[src/rtl/fetch_sequencer.sv]
// fetch_sequencer
// Run/load controller for the instruction-fetch stage. It arbitrates the
// instruction memory between the debug program loader (writes) and the fetch
// path (read address). It walks through IDLE, LOAD, RUN, STEP and HALTED, and
// drives the fetch stall and a one-cycle PC-clear pulse.
//
// Ports
//   clk, reset            clock; asynchronous active-low reset
//   i_load_start/done     open / close a load session
//   i_load_valid/addr/data, o_load_ready   loader word handshake (byte address)
//   i_run, i_step         free-run and single-step commands
//   i_halt_seen           HALT reached the pipeline
//   i_fetch_pc            fetch-stage PC (read address outside LOAD)
//   o_mem_we/addr/wdata   instruction memory port
//   o_fetch_stall         registered PC hold
//   o_pc_clear            registered one-cycle PC reload pulse
//   o_state               IDLE=0 LOAD=1 RUN=2 STEP=3 HALTED=4
//   o_load_count          words written this session (saturating)
//   o_load_error          sticky rejected-write flag
//   o_run_cycles          stall-free cycles since the last load start
module fetch_sequencer #(
  parameter int ADDR_WIDTH = 8,
  parameter int DATA_WIDTH = 32
) (
  input  logic                  clk,
  input  logic                  reset,
  input  logic                  i_load_start,
  input  logic                  i_load_done,
  input  logic                  i_load_valid,
  output logic                  o_load_ready,
  input  logic [31:0]           i_load_addr,
  input  logic [DATA_WIDTH-1:0] i_load_data,
  input  logic                  i_run,
  input  logic                  i_step,
  input  logic                  i_halt_seen,
  input  logic [31:0]           i_fetch_pc,
  output logic                  o_mem_we,
  output logic [ADDR_WIDTH-1:0] o_mem_addr,
  output logic [DATA_WIDTH-1:0] o_mem_wdata,
  output logic                  o_fetch_stall,
  output logic                  o_pc_clear,
  output logic [2:0]            o_state,
  output logic [ADDR_WIDTH:0]   o_load_count,
  output logic                  o_load_error,
  output logic [31:0]           o_run_cycles
);

  localparam logic [2:0] ST_IDLE   = 3'd0;
  localparam logic [2:0] ST_LOAD   = 3'd1;
  localparam logic [2:0] ST_RUN    = 3'd2;
  localparam logic [2:0] ST_STEP   = 3'd3;
  localparam logic [2:0] ST_HALTED = 3'd4;

  localparam logic [ADDR_WIDTH:0] COUNT_MAX = {1'b1, {ADDR_WIDTH{1'b0}}};

  logic [2:0]          state;
  logic [2:0]          state_nxt;
  logic                step_prev;
  logic                step_rise;
  logic                addr_ok;
  logic                wr_accept;
  logic                session_start;
  logic                load_exit_p1;
  logic                stall_q;
  logic                pc_clear_q;
  logic [ADDR_WIDTH:0] load_count;
  logic                load_error;
  logic [31:0]         run_cycles;

  // Only the word-address bits of the fetch PC select a memory word.
  logic unused_pc_bits;
  assign unused_pc_bits = ^{i_fetch_pc[31:ADDR_WIDTH+2], i_fetch_pc[1:0]};

  assign step_rise     = i_step & ~step_prev;
  assign addr_ok       = (i_load_addr[1:0] == 2'b00) &&
                         ((i_load_addr >> (ADDR_WIDTH + 2)) == 32'd0);
  assign wr_accept     = (state == ST_LOAD) && i_load_valid && addr_ok;
  assign session_start = ((state == ST_IDLE) || (state == ST_HALTED)) && i_load_start;

  always_comb begin
    state_nxt = state;
    case (state)
      ST_IDLE: begin
        if (i_load_start)   state_nxt = ST_LOAD;
        else if (i_run)     state_nxt = ST_RUN;
        else if (step_rise) state_nxt = ST_STEP;
      end
      ST_LOAD:   if (i_load_done) state_nxt = ST_IDLE;
      ST_RUN:    if (i_halt_seen) state_nxt = ST_HALTED;
      ST_STEP:   state_nxt = i_halt_seen ? ST_HALTED : ST_IDLE;
      ST_HALTED: if (i_load_start) state_nxt = ST_LOAD;
      default:   state_nxt = ST_IDLE;
    endcase
  end

  // Stage p0: state, session counters and step edge detector
  always_ff @(posedge clk or negedge reset) begin
    if (!reset) begin
      state      <= ST_IDLE;
      step_prev  <= 1'b0;
      load_count <= '0;
      load_error <= 1'b0;
      run_cycles <= 32'd0;
    end else begin
      state     <= state_nxt;
      step_prev <= i_step;
      if (session_start) begin
        load_count <= '0;
        load_error <= 1'b0;
        run_cycles <= 32'd0;
      end else begin
        if (wr_accept && (load_count != COUNT_MAX))
          load_count <= load_count + (ADDR_WIDTH+1)'(1);
        if ((state == ST_LOAD) && i_load_valid && !addr_ok)
          load_error <= 1'b1;
        if ((state == ST_RUN) || (state == ST_STEP))
          run_cycles <= run_cycles + 32'd1;
      end
    end
  end

  // Stage p1: stall and PC-clear lag the state by one cycle
  always_ff @(posedge clk or negedge reset) begin
    if (!reset) begin
      stall_q      <= 1'b1;
      load_exit_p1 <= 1'b0;
      pc_clear_q   <= 1'b0;
    end else begin
      stall_q      <= !((state == ST_RUN) || (state == ST_STEP));
      load_exit_p1 <= (state == ST_LOAD) && i_load_done;
      pc_clear_q   <= load_exit_p1;
    end
  end

  assign o_load_ready  = (state == ST_LOAD);
  assign o_mem_we      = wr_accept;
  assign o_mem_addr    = (state == ST_LOAD) ? i_load_addr[ADDR_WIDTH+1:2]
                                            : i_fetch_pc[ADDR_WIDTH+1:2];
  assign o_mem_wdata   = (state == ST_LOAD) ? i_load_data : '0;
  assign o_fetch_stall = stall_q;
  assign o_pc_clear    = pc_clear_q;
  assign o_state       = state;
  assign o_load_count  = load_count;
  assign o_load_error  = load_error;
  assign o_run_cycles  = run_cycles;

endmodule

[config.mk]
export PLATFORM = asap7
export DESIGN_NAME = fetch_sequencer
export DESIGN_NICKNAME = d
export VERILOG_FILES = /design/src/rtl/fetch_sequencer.sv
export SDC_FILE = /design/constraint.sdc
export NUM_CORES = 1
export LEC_CHECK = 0
export BUFFER_PORTS_ARGS = -buffer_cell BUFx2_ASAP7_75t_R
export CAP_MARGIN = 20
export CELL_PAD_IN_SITES_DETAIL_PLACEMENT = 1
export CELL_PAD_IN_SITES_GLOBAL_PLACEMENT = 1
export CORE_MARGIN = 2
export CORE_UTILIZATION = 37
export CORNER = BC
export DETAILED_ROUTE_END_ITERATION = 12
export PLACE_DENSITY = 0.91
export SLEW_MARGIN = 20
export SYNTH_ARGS = -nofsm -noshare
export SYNTH_HDL_FRONTEND = slang
export SYNTH_SLANG_ARGS = --single-unit
[constraint.sdc]
# times in ps, capacitances in fF
create_clock -name clk -period 415 [get_ports clk]
set_clock_uncertainty 15 [all_clocks]
set_input_delay 62.25 -clock clk [delete_from_list [all_inputs] [get_ports clk]]
set_output_delay 62.25 -clock clk [all_outputs]
set_load 10 [all_outputs]
# Yosys cells after proc, flatten, opt, wreduce, memory -nomap -nowiden
# Cells that the tools add are included.
dict set report classes {
  n_reduce_logical 18
  muxes 16
  n_bitwise 2
  eq_ne 9
  n_addsub 2
}
# op n
set ops {}
lappend ops {{two-way mux 32 bit} 3}
lappend ops {{adder 32 x 1 -> 32 bit, second input constant} 1}
lappend ops {{zero test 32 bit} 1}
lappend ops {{two-way mux 3 bit} 7}
lappend ops {{two-way mux 9 bit} 2}
lappend ops {{case mux 3 bit (5 select lines)} 1}
lappend ops {{adder 9 x 1 -> 9 bit, second input constant} 1}
lappend ops {{inequality test 9 bit, second input constant} 1}
lappend ops {{two-way mux 8 bit} 1}
lappend ops {{logical AND 1 bit} 7}
lappend ops {{== test 3 x 2 -> 1 bit, second input constant} 2}
lappend ops {{inequality test 2 bit, second input constant} 3}
lappend ops {{nonzero test 2 bit} 3}
lappend ops {{inequality test 4 bit, second input constant} 1}
lappend ops {{AND reduction 4 bit} 1}
lappend ops {{== test 3 x 1 -> 1 bit, second input constant} 1}
lappend ops {{== test 3 bit, second input constant} 1}
lappend ops {{zero test 3 bit} 1}
lappend ops {{zero test 1 bit} 2}
lappend ops {{zero test 2 bit} 1}
lappend ops {{logical OR 1 bit} 2}
lappend ops {{two-way mux 1 bit} 2}
lappend ops {{bitwise AND 1 bit} 1}
lappend ops {{NOT 1 bit} 1}
dict set report totals {
  in_bits 104
  out_inout_bits 89
  wordCells 55
  register_bits 49
}

# Longest topological paths before layout
# Gate-level depths: netlist of the first run.
dict set report logic_depth {
  depth_word 6
  mapped_depth 8
  ltp_nobuf 6
}

# Least setup slack after synthesis of the first run
# OpenSTA, ideal clock, no wires.
dict set report synth_path {
  path_kind {register to output}
  from {register state[1] (netlist: o_state[1])}
  to {output port o_mem_addr[1]}
  path_stages_with_launch 8
  arrival_ps 225.3
  setup_slack_ps 112.4
  required_time_ps 337.8
  path_cell_list {DFFASRHQNx1 > INVx1 > OR3x1 > BUFx2 > INVx1 > BUFx2 > AND2x2 > AO21x1}
}
dict set report synth_via {
  elab_chain_len 2
}
# item line_no
set synth_rtl {}
lappend synth_rtl {{start, declared} 56} ;# logic [2:0] state;
lappend synth_rtl {{start signal, assigned} 105} ;# state <= state_nxt;
lappend synth_rtl {{== test 3 x 1 -> 1 bit} 137} ;# assign o_mem_addr = (state == ST_LOAD) ? i_load_addr[ADDR_WIDTH+1:2]
lappend synth_rtl {{two-way mux 8 bit} 137}
lappend synth_rtl {{end, declared} 38} ;# output logic [ADDR_WIDTH-1:0] o_mem_addr,
# No other way between the ends.

# Final worst setup path of the first run
dict set report layout_path {
  from {register state[1] (netlist: o_state[1])}
  to {output port o_mem_addr[6]}
}
# The elaborated chain is that of the path after synthesis.

==> impl_metrics.ini, run 1 <==
[power_and_ir_drop]
vdd_ir_drop_max_mv = 11.40
pwr-share-seq_pct = 19.1
combPwrFrac_pct = 65.2
power_switching_w = 0.0004420
p_leak_nw = 34.06
clkPwrFrac_pct = 15.7
p_per_area_nw_per_um2 = 12600
intPower_w = 0.0003488
swShare_pct = 55.89

[run_status]
status = complete, no violations

[worst_setup_path]
path_delay_family = buffers and inverters
required_ps = 338
crit_top_cell = INVx1
path_cells = INVx1 -> OR3x1 -> INVx1 -> BUFx3 -> AND2x2 -> AO21x1 -> BUFx2
crit_slowest_cell = DFFASRHQNx1
critPathBufInv = 4
worstPathArrival_ps = 310
slowest_delay_ps = 75
critPathMaxFanout = 42
critPathLaunchType = flip-flop
reg2reg_slack_ps = 117
end_kind = primary output
criticalPathCategory = flip-flop to primary output

[synth]
syn_inst = 354
synth_warnings = 1
syn-cell-area_um2 = 46.23
synth_cell_types = 30
synth_top_area_cell = DFFASRHQNx1
postSynthAreaPerCell_um2 = 0.1306
synth_area_leaders = DFFASRHQNx1 (40%), AND2x2 (11%), OR4x1 (5.1%), INVx1 (4.9%), XNOR2x2 (4.5%)
synth_top_area_share_pct = 40.18
yosysSeqAreaShare_pct = 40.18
ys_ff_latch = 49

[final_layout]
fin_nets = 666
area_growth_pct = 35.79
final_layout_size_suffix_gt1_share_pct = 50.27
stdcell_area_um2 = 62.78
register_area_um2 = 18.57
fill_cells = 938
diodes = 0
multi_input_comb_area_um2 = 23.88

[worst_hold_path]
hp-class = input port to flip-flop

[drt]
via_per_inst = 6.361
ant_nets = 0
drt-total-wl_um = 1473
m4WireLength_um = 174
vias = 4090
wl_per_cell_um = 2.291
drt-initial-drc-count = 89
drc = 0
wl_m2_um = 442
drt_pass1_iterations = 3
wl_m3_um = 691

[placed_design]
gp_congestion = 0.5394
port_buffers = 168
post-place-ws_ps = 78.07
dp_hpwl_um = 1238
dpl-instance-area_um2 = 61.69

[grt]
grt_pass1_wl_um = 2211
grt-ovfl-total = 0
grt_pass1_vias = 4097
grt_max_degree = 50
grt_util_all_layers_pct = 7.500

[clock_network]
path_clk_slew_ps = 20
clk_latency_ps = 43
cts_buffers = 5
clockBufferDepth = 2
post-cts-setup-buffers = 0
cts_tree = done
htreeDepth = 2
ctsResizeCount = 0
clock_sinks = 49
root_buffer = BUFx4
postCtsHoldBufs = 0

[timing]
clock.fmax_mhz = 2581
hold_viol = 0
rsz0062_at_grt = no
finalSetupTns_ps = 0
slew_viol_final = 0
tightestPinTransition_ps = 182.1
finalSetupViolCount = 0
worst_slack_ps = 27.59
post-route-period-util_pct = 93.35
min_period_ps = 387.4
maxSlewHeadroom_pct = 43.10

[floorplanning]
placement_rows = 40
dieArea_um2 = 230.4
start_util_pct = 38.48
io_pins = 193
die_h_um = 15.18
die-width_um = 15.18
core_um2 = 120.1

[flow_run]
drv_cap = 0
==> cells in the final DEF (no fill, tap or decap), drive strengths merged <==
master     instances
AND2              60
AND3              16
AND4               3
AND5               3
AO21              14
AOI21              6
BUF              178
DFFASRHQN         49
INV               53
NAND2             10
NAND3              2
NOR2               5
NOR3               3
OA21              12
OA211              2
OAI21              7
OR2               10
OR3               29
OR4               23
OR5               11
TIEHI             49
XNOR2             18
==> registers in the layout, summed over array words and instances, names as in the netlist <==
signal / count
o_load_count: 9
o_state: 3
o_run_cycles: 32
o_fetch_stall: 1
step_prev: 1
load_exit_p1: 1
o_load_error: 1
o_pc_clear: 1
==> metrics by stage <==
stage	utilization [%]	std cells	total power (W)	hold WS [ps]
floorplan	-	402	0.0005648	15.83
global placement	51.35	635	0.0006699	16.54
detailed placement	51.35	635	0.0006753	16.49
CTS	52.26	643	0.0007979	1.187
global route	52.26	643	0.0008173	0.3854
finish	52.26	643	0.0007908	1.614
==> power by group through the flow <==
stage                     Combinational, W  Clock [W]  Sequential (W)
after floorplan                   0.000425          0        0.000140
after detailed placement          0.000520          0        0.000155
after global routing              0.000534   0.000130        0.000153
final                             0.000516   0.000124        0.000151
after CTS                         0.000521   0.000125        0.000151
after global placement            0.000516          0        0.000154
==> final cells by class <==
cell class / instances / share of cell area [%]
repair buffers: 170 / 19.79
tie cells: 49 / 3.414
flip-flops and latches: 49 / 29.59
well taps: 80 / 3.716
inverters: 53 / 3.716
multi-input cells: 234 / 38.04
clock buffers: 8 / 1.742
==> worst paths after layout <==
path / startpoint / endpoint / cells after the start
worst min-delay path: i_step / step_prev$_DFF_PN0_ / 1
worst max register to register: o_state[1]$_DFFE_PN0P_ / o_load_count[6]$_DFFE_PN0P_ / 6
max in group asynchronous: reset / o_fetch_stall$_DFF_PN1_ / 1
worst min register to register: load_exit_p1$_DFF_PN0_ / o_pc_clear$_DFF_PN0_ / 1
worst max-delay path: o_state[1]$_DFFE_PN0P_ / o_mem_addr[6] / 7
min in group asynchronous: reset / o_load_count[1]$_DFFE_PN0P_ / 1
==> metal layers <==
layer  global-route usage (%)  part of all wire (%)
M7                          0                     0
M6                          0                     0
M5                      4.075                    11
M4                      4.167                    12
M3                      15.20                    47
M2                      13.42                    30
==> synthesized netlist by cell type (all sizes together) <==
library cell	instances
AND2	60
AND3	16
AND4	3
AND5	3
AO21	14
AOI21	6
BUF	17
DFFASRHQN	49
INV	53
NAND2	10
NAND3	2
NOR2	5
NOR3	3
OA21	12
OA211	2
OAI21	7
OR2	10
OR3	29
OR4	23
OR5	11
TIEHI	1
XNOR2	18
==> cells by family after synthesis <==
family                 count (synthesis)  share of synthesized area, %
AND/OR/NAND/NOR                      175                         36.17
buffers and inverters                 70                         8.073
flip-flops                            49                         40.18
other                                  1                       0.09461
XOR/XNOR                              18                         6.402
AO/OA/AOI/OAI                         41                         9.082
No activity file was read; power rests on OpenSTA's default activity.
==> inputs of run 2 (changes only) <==
--- a/config.mk
+++ b/config.mk
@@ -14,6 +14,7 @@
 export CORNER = BC
 export DETAILED_ROUTE_END_ITERATION = 12
 export PLACE_DENSITY = 0.91
+export REMOVE_ABC_BUFFERS = 1
 export SLEW_MARGIN = 20
 export SYNTH_ARGS = -nofsm -noshare
 export SYNTH_HDL_FRONTEND = slang
==> run 2 against run 1 <==
Compared with the run above:
- clock power barely moved
- power rose by 0.62%
- final cell count increased by 0.47%
- sequential power is 4% lower
- register-to-register slack better by 20 ps
- fmax is 8.4% higher
- wire length is 3.1% lower
- global-route usage is 0.26 points lower
- critical path depth up 1
- setup slack improved by 30 ps
- via count fell by 0.98%
- largest cell class unchanged
- highest routed layer unchanged
==> impl_metrics.ini, run 2 (synthesis gave the netlist of run 1 again) <==
[worst_setup_path]
required_ps = 338
reg2reg_slack_ps = 138
r2r_cells = 7
criticalPathCategory = flip-flop to primary output
critPathBufInv = 5
critPathMaxFanout = 23
slowest_delay_ps = 42
crit_slowest_cell = OR3x1
r2r-start = o_state[1]$_DFFE_PN0P_
critPathLaunchType = flip-flop
end_kind = primary output
path_delay_family = buffers and inverters
worstPathArrival_ps = 280
r2r_end = o_load_count[6]$_DFFE_PN0P_
path_cells = BUFx3 -> INVx1 -> OR3x1 -> INVx1 -> BUFx3 -> AND2x2 -> AO21x1 -> BUFx2

[timing]
tightestPinTransition_ps = 179.4
worst_slack_ps = 57.57
hold_viol = 0
finalSetupViolCount = 0
rsz0062_at_grt = no
min_period_ps = 357.4
finalSetupTns_ps = 0
slew_viol_final = 0
post-route-period-util_pct = 86.13
clock.fmax_mhz = 2798
maxSlewHeadroom_pct = 43.93

[drt]
drt_pass1_iterations = 4
m4WireLength_um = 260
ant_nets = 0
wl_m3_um = 662
wl_m2_um = 418
wl_per_cell_um = 2.211
via_per_inst = 6.269
drt-total-wl_um = 1428
vias = 4050
drt-initial-drc-count = 57
drc = 0

[worst_hold_path]
worst_hold_path.endpoint = step_prev$_DFF_PN0_
whs_path_depth = 2
worstHoldStart = i_step
hp-class = input port to flip-flop

[floorplanning]
die-width_um = 15.18
dieArea_um2 = 230.4
die_h_um = 15.18
start_util_pct = 38.48
io_pins = 193
placement_rows = 40
core_um2 = 120.1

[grt]
grt_pass1_wl_um = 2160
grt_pass1_vias = 4164
grt-ovfl-total = 0
grt_max_degree = 50
grt_util_all_layers_pct = 7.242

[clock_network]
clk_latency_ps = 43
htreeDepth = 2
ctsResizeCount = 0
cts_buffers = 5
post-cts-setup-buffers = 0
path_clk_slew_ps = 21
postCtsHoldBufs = 0
cts_tree = done
root_buffer = BUFx4
clockBufferDepth = 2
clock_sinks = 49

[final_layout]
final_layout_size_suffix_gt1_share_pct = 50.53
largest_reg_flops = 32
fin_nets = 669
stdcell_count = 646
final_cell_mix = BUFx2 (169), AND2x2 (59), INVx1 (52), DFFASRHQNx1 (49), TIEHIx1 (49)
final_common_cell = BUFx2
area_growth_pct = 36.33
diodes = 0

[power_and_ir_drop]
p_per_area_nw_per_um2 = 12620
vdd_ir_drop_max_mv = 4.881
pwr-share-seq_pct = 18.3
power_switching_w = 0.0004439
swShare_pct = 55.79
p_leak_nw = 34.27
intPower_w = 0.0003518
clkPwrFrac_pct = 15.5
combPwrFrac_pct = 66.2

[run_status]
status = complete, no violations

[placed_design]
post-place-ws_ps = 97.92
gp_congestion = 0.5547
port_buffers = 168
dp.cells = 637
dp_hpwl_um = 1191

[flow_run]
drv_cap = 0
run 2: worst max-delay path by stage:
| stage | start | to | slack, ps | cells after the start |
|---|---|---|---|---|
| floorplan | o_state[1]$_DFFE_PN0P_ | o_mem_addr[0] | 4 | 5 |
| global placement | i_load_addr[19] | o_mem_we | 98 | 6 |
| detailed placement | i_load_addr[19] | o_mem_we | 98 | 6 |
| CTS | o_state[1]$_DFFE_PN0P_ | o_mem_addr[4] | 58 | 8 |
| global route | o_state[1]$_DFFE_PN0P_ | o_mem_addr[4] | 46 | 8 |
| finish | o_state[1]$_DFFE_PN0P_ | o_mem_addr[0] | 58 | 8 |
run 2: final cells by class:
cell class	instances	area [um^2]
Tap cell	80	2.333
Timing Repair Buffer	173	12.67
Inverter	53	2.333
Clock buffer	8	1.094
Fill cell	943	57.11
Sequential cell	49	18.57
Tie cell	49	2.143
Multi-Input combinational cell	234	23.88
run 2: per-stage QoR:
stage	instance area (um^2)	util [%]	total power (W)	hold WS, ps
after CTS	62.96	52.40	0.0008005	1.193
after detailed placement	61.86	51.49	0.0006786	16.62
after global placement	61.86	51.49	0.0006713	16.24
after global routing	63.03	52.46	0.0008199	12.12
after floorplan	46.93	-	0.0005512	15.83
final	63.03	52.46	0.0007957	12.70
run 2: metal layers:
metal  GRT usage (%)  vias up  share of wire [%]
M2             12.30     2101                 29
M7                 0        -                  0
M1                 -     1543                  -
M6                 0        0                  0
M3             14.25      314                 46
M4             6.824       92                 18
M5             2.356        0                6.1
run 2: power groups by stage:
stage | Combinational (W) | Clock [W] | Sequential, W
global placement | 0.000523 | 0 | 0.000148
floorplan | 0.000400 | 0 | 0.000151
detailed placement | 0.000529 | 0 | 0.000149
finish | 0.000527 | 0.000123 | 0.000145
global route | 0.000544 | 0.000129 | 0.000147
CTS | 0.000531 | 0.000124 | 0.000146
==> inputs of run 3 (changes only) <==
--- a/config.mk
+++ b/config.mk
@@ -13,7 +13,7 @@
 export CORE_UTILIZATION = 37
 export CORNER = BC
 export DETAILED_ROUTE_END_ITERATION = 12
-export PLACE_DENSITY = 0.91
+export PLACE_DENSITY = 0.89
 export REMOVE_ABC_BUFFERS = 1
 export SLEW_MARGIN = 20
 export SYNTH_ARGS = -nofsm -noshare
==> run 3 against run 2 <==
Compared with the run above:
- register-to-register slack about the same
- via count decreased by 0.44%
- hold slack better by 0.60 ps
- critical endpoint is now o_mem_addr[7]
- largest power group unchanged
==> impl_metrics.ini, run 3 (synthesis gave the netlist of run 1 again) <==
[run_status]
status = complete, no violations

[clock_network]
cts_tree = done
root_buffer = BUFx4
post-cts-setup-buffers = 0
ctsResizeCount = 0
path_clk_slew_ps = 20
postCtsHoldBufs = 0
htreeDepth = 2
clk_latency_ps = 44
clock_sinks = 49
clockBufferDepth = 2
cts_buffers = 5

[floorplanning]
start_util_pct = 38.48
io_pins = 193
dieArea_um2 = 230.4
placement_rows = 40
die_h_um = 15.18
core_um2 = 120.1
die-width_um = 15.18

[final_layout]
fin_nets = 668
area_growth_pct = 35.57
largest_reg_flops = 32
final_cell_mix = BUFx2 (170), AND2x2 (59), INVx1 (52), DFFASRHQNx1 (49), TIEHIx1 (49)
final_layout_size_suffix_gt1_share_pct = 50.44
fill_cells = 930
diodes = 0
stdcell_count = 645
final_common_cell = BUFx2
stdcell_area_um2 = 62.68

[power_and_ir_drop]
p_leak_nw = 33.92
intPower_w = 0.0003278
swShare_pct = 57.35
combPwrFrac_pct = 68.0
power_switching_w = 0.0004409
vdd_ir_drop_max_mv = 5.206
pwr-share-seq_pct = 18.9
clkPwrFrac_pct = 13.1
p_per_area_nw_per_um2 = 12260

[timing]
rsz0062_at_grt = no
post-route-period-util_pct = 89.50
min_period_ps = 371.4
slew_viol_final = 0
finalSetupViolCount = 0
maxSlewHeadroom_pct = 47.47
tightestPinTransition_ps = 168.1
clock.fmax_mhz = 2692
finalSetupTns_ps = 0
hold_viol = 0

[placed_design]
port_buffers = 168
dp_hpwl_um = 1191
gp_congestion = 0.5505
dpl-instance-area_um2 = 61.78
dp.cells = 636

[worst_setup_path]
reg2reg_slack_ps = 139
path_delay_family = buffers and inverters
slowest_delay_ps = 43
critPathBufInv = 5
path_cells = BUFx3 -> INVx1 -> OR3x1 -> INVx1 -> BUFx3 -> AND2x2 -> AO21x1 -> BUFx2
required_ps = 338
end_kind = primary output
critPathLaunchType = flip-flop
critPathMaxFanout = 42
criticalPathCategory = flip-flop to primary output
crit_slowest_cell = OR3x1
worstPathArrival_ps = 294

[worst_hold_path]
hp-class = input port to flip-flop

[grt]
grt_util_all_layers_pct = 7.326
grt_pass1_wl_um = 2175
grt-ovfl-total = 0
grt_pass1_vias = 4155
grt_max_degree = 50

[flow_run]
drv_cap = 0

[drt]
via_per_inst = 6.251
drt-initial-drc-count = 64
drt-total-wl_um = 1412
drc = 0
wl_per_cell_um = 2.189
vias = 4032
ant_nets = 0
drt_pass1_iterations = 4
run 3: layer usage:
metal | vias up | wire, um | part of all wire [%] | track usage, %
M1 | 1540 | - | - | -
M2 | 2087 | 416 | 29 | 12.28
M3 | 296 | 662 | 47 | 14.87
M4 | 109 | 226 | 16 | 5.950
M5 | 0 | 107 | 7.6 | 2.959
M6 | 0 | 0 | 0 | 0
M7 | - | 0 | 0 | 0
run 3: layout make-up:
type                       count  area, um^2  share of cell area [%]
clock buffer                   7      0.7582                   1.210
tie                           49       2.143                   3.419
tap                           80       2.333                   3.722
clock inverter                 1     0.07290                  0.1163
multi-input combinational    234       23.88                   38.10
inverter                      53       2.333                   3.722
timing repair buffer         172       12.58                   20.07
sequential                    49       18.57                   29.63
run 3: path summary, 6_finish.rpt:
path | endpoint | depth (start not counted) | startpoint
worst max-delay path | o_mem_addr[7] | 8 | o_state[1]$_DFFE_PN0P_
worst min-delay path | step_prev$_DFF_PN0_ | 2 | i_step
worst max register to register | o_load_count[6]$_DFFE_PN0P_ | 7 | o_state[1]$_DFFE_PN0P_
worst min register to register | o_pc_clear$_DFF_PN0_ | 1 | load_exit_p1$_DFF_PN0_
max in group asynchronous | o_fetch_stall$_DFF_PN1_ | 1 | reset
min in group asynchronous | o_run_cycles[16]$_DFFE_PN0P_ | 1 | reset
run 3: metrics by stage:
stage | hold slack, ps | power [W] | util, % | worst slack (ps)
floorplan | 15.83 | 0.0005512 | - | 4.141
global placement | 16.23 | 0.0006696 | 51.42 | 97.71
detailed placement | 16.38 | 0.0006743 | 51.42 | 97.33
CTS | 1.158 | 0.0007744 | 52.11 | 48.42
global route | 12.74 | 0.0007943 | 52.17 | 33.51
finish | 13.29 | 0.0007687 | 52.17 | 43.58
run 3: power groups by stage:
stage	Combinational, W	Clock (W)	Sequential (W)
floorplan	0.000400	0	0.000151
global placement	0.000521	0	0.000148
detailed placement	0.000526	0	0.000149
CTS	0.000526	0.000103	0.000145
global route	0.000540	0.000108	0.000146
finish	0.000523	0.000101	0.000145
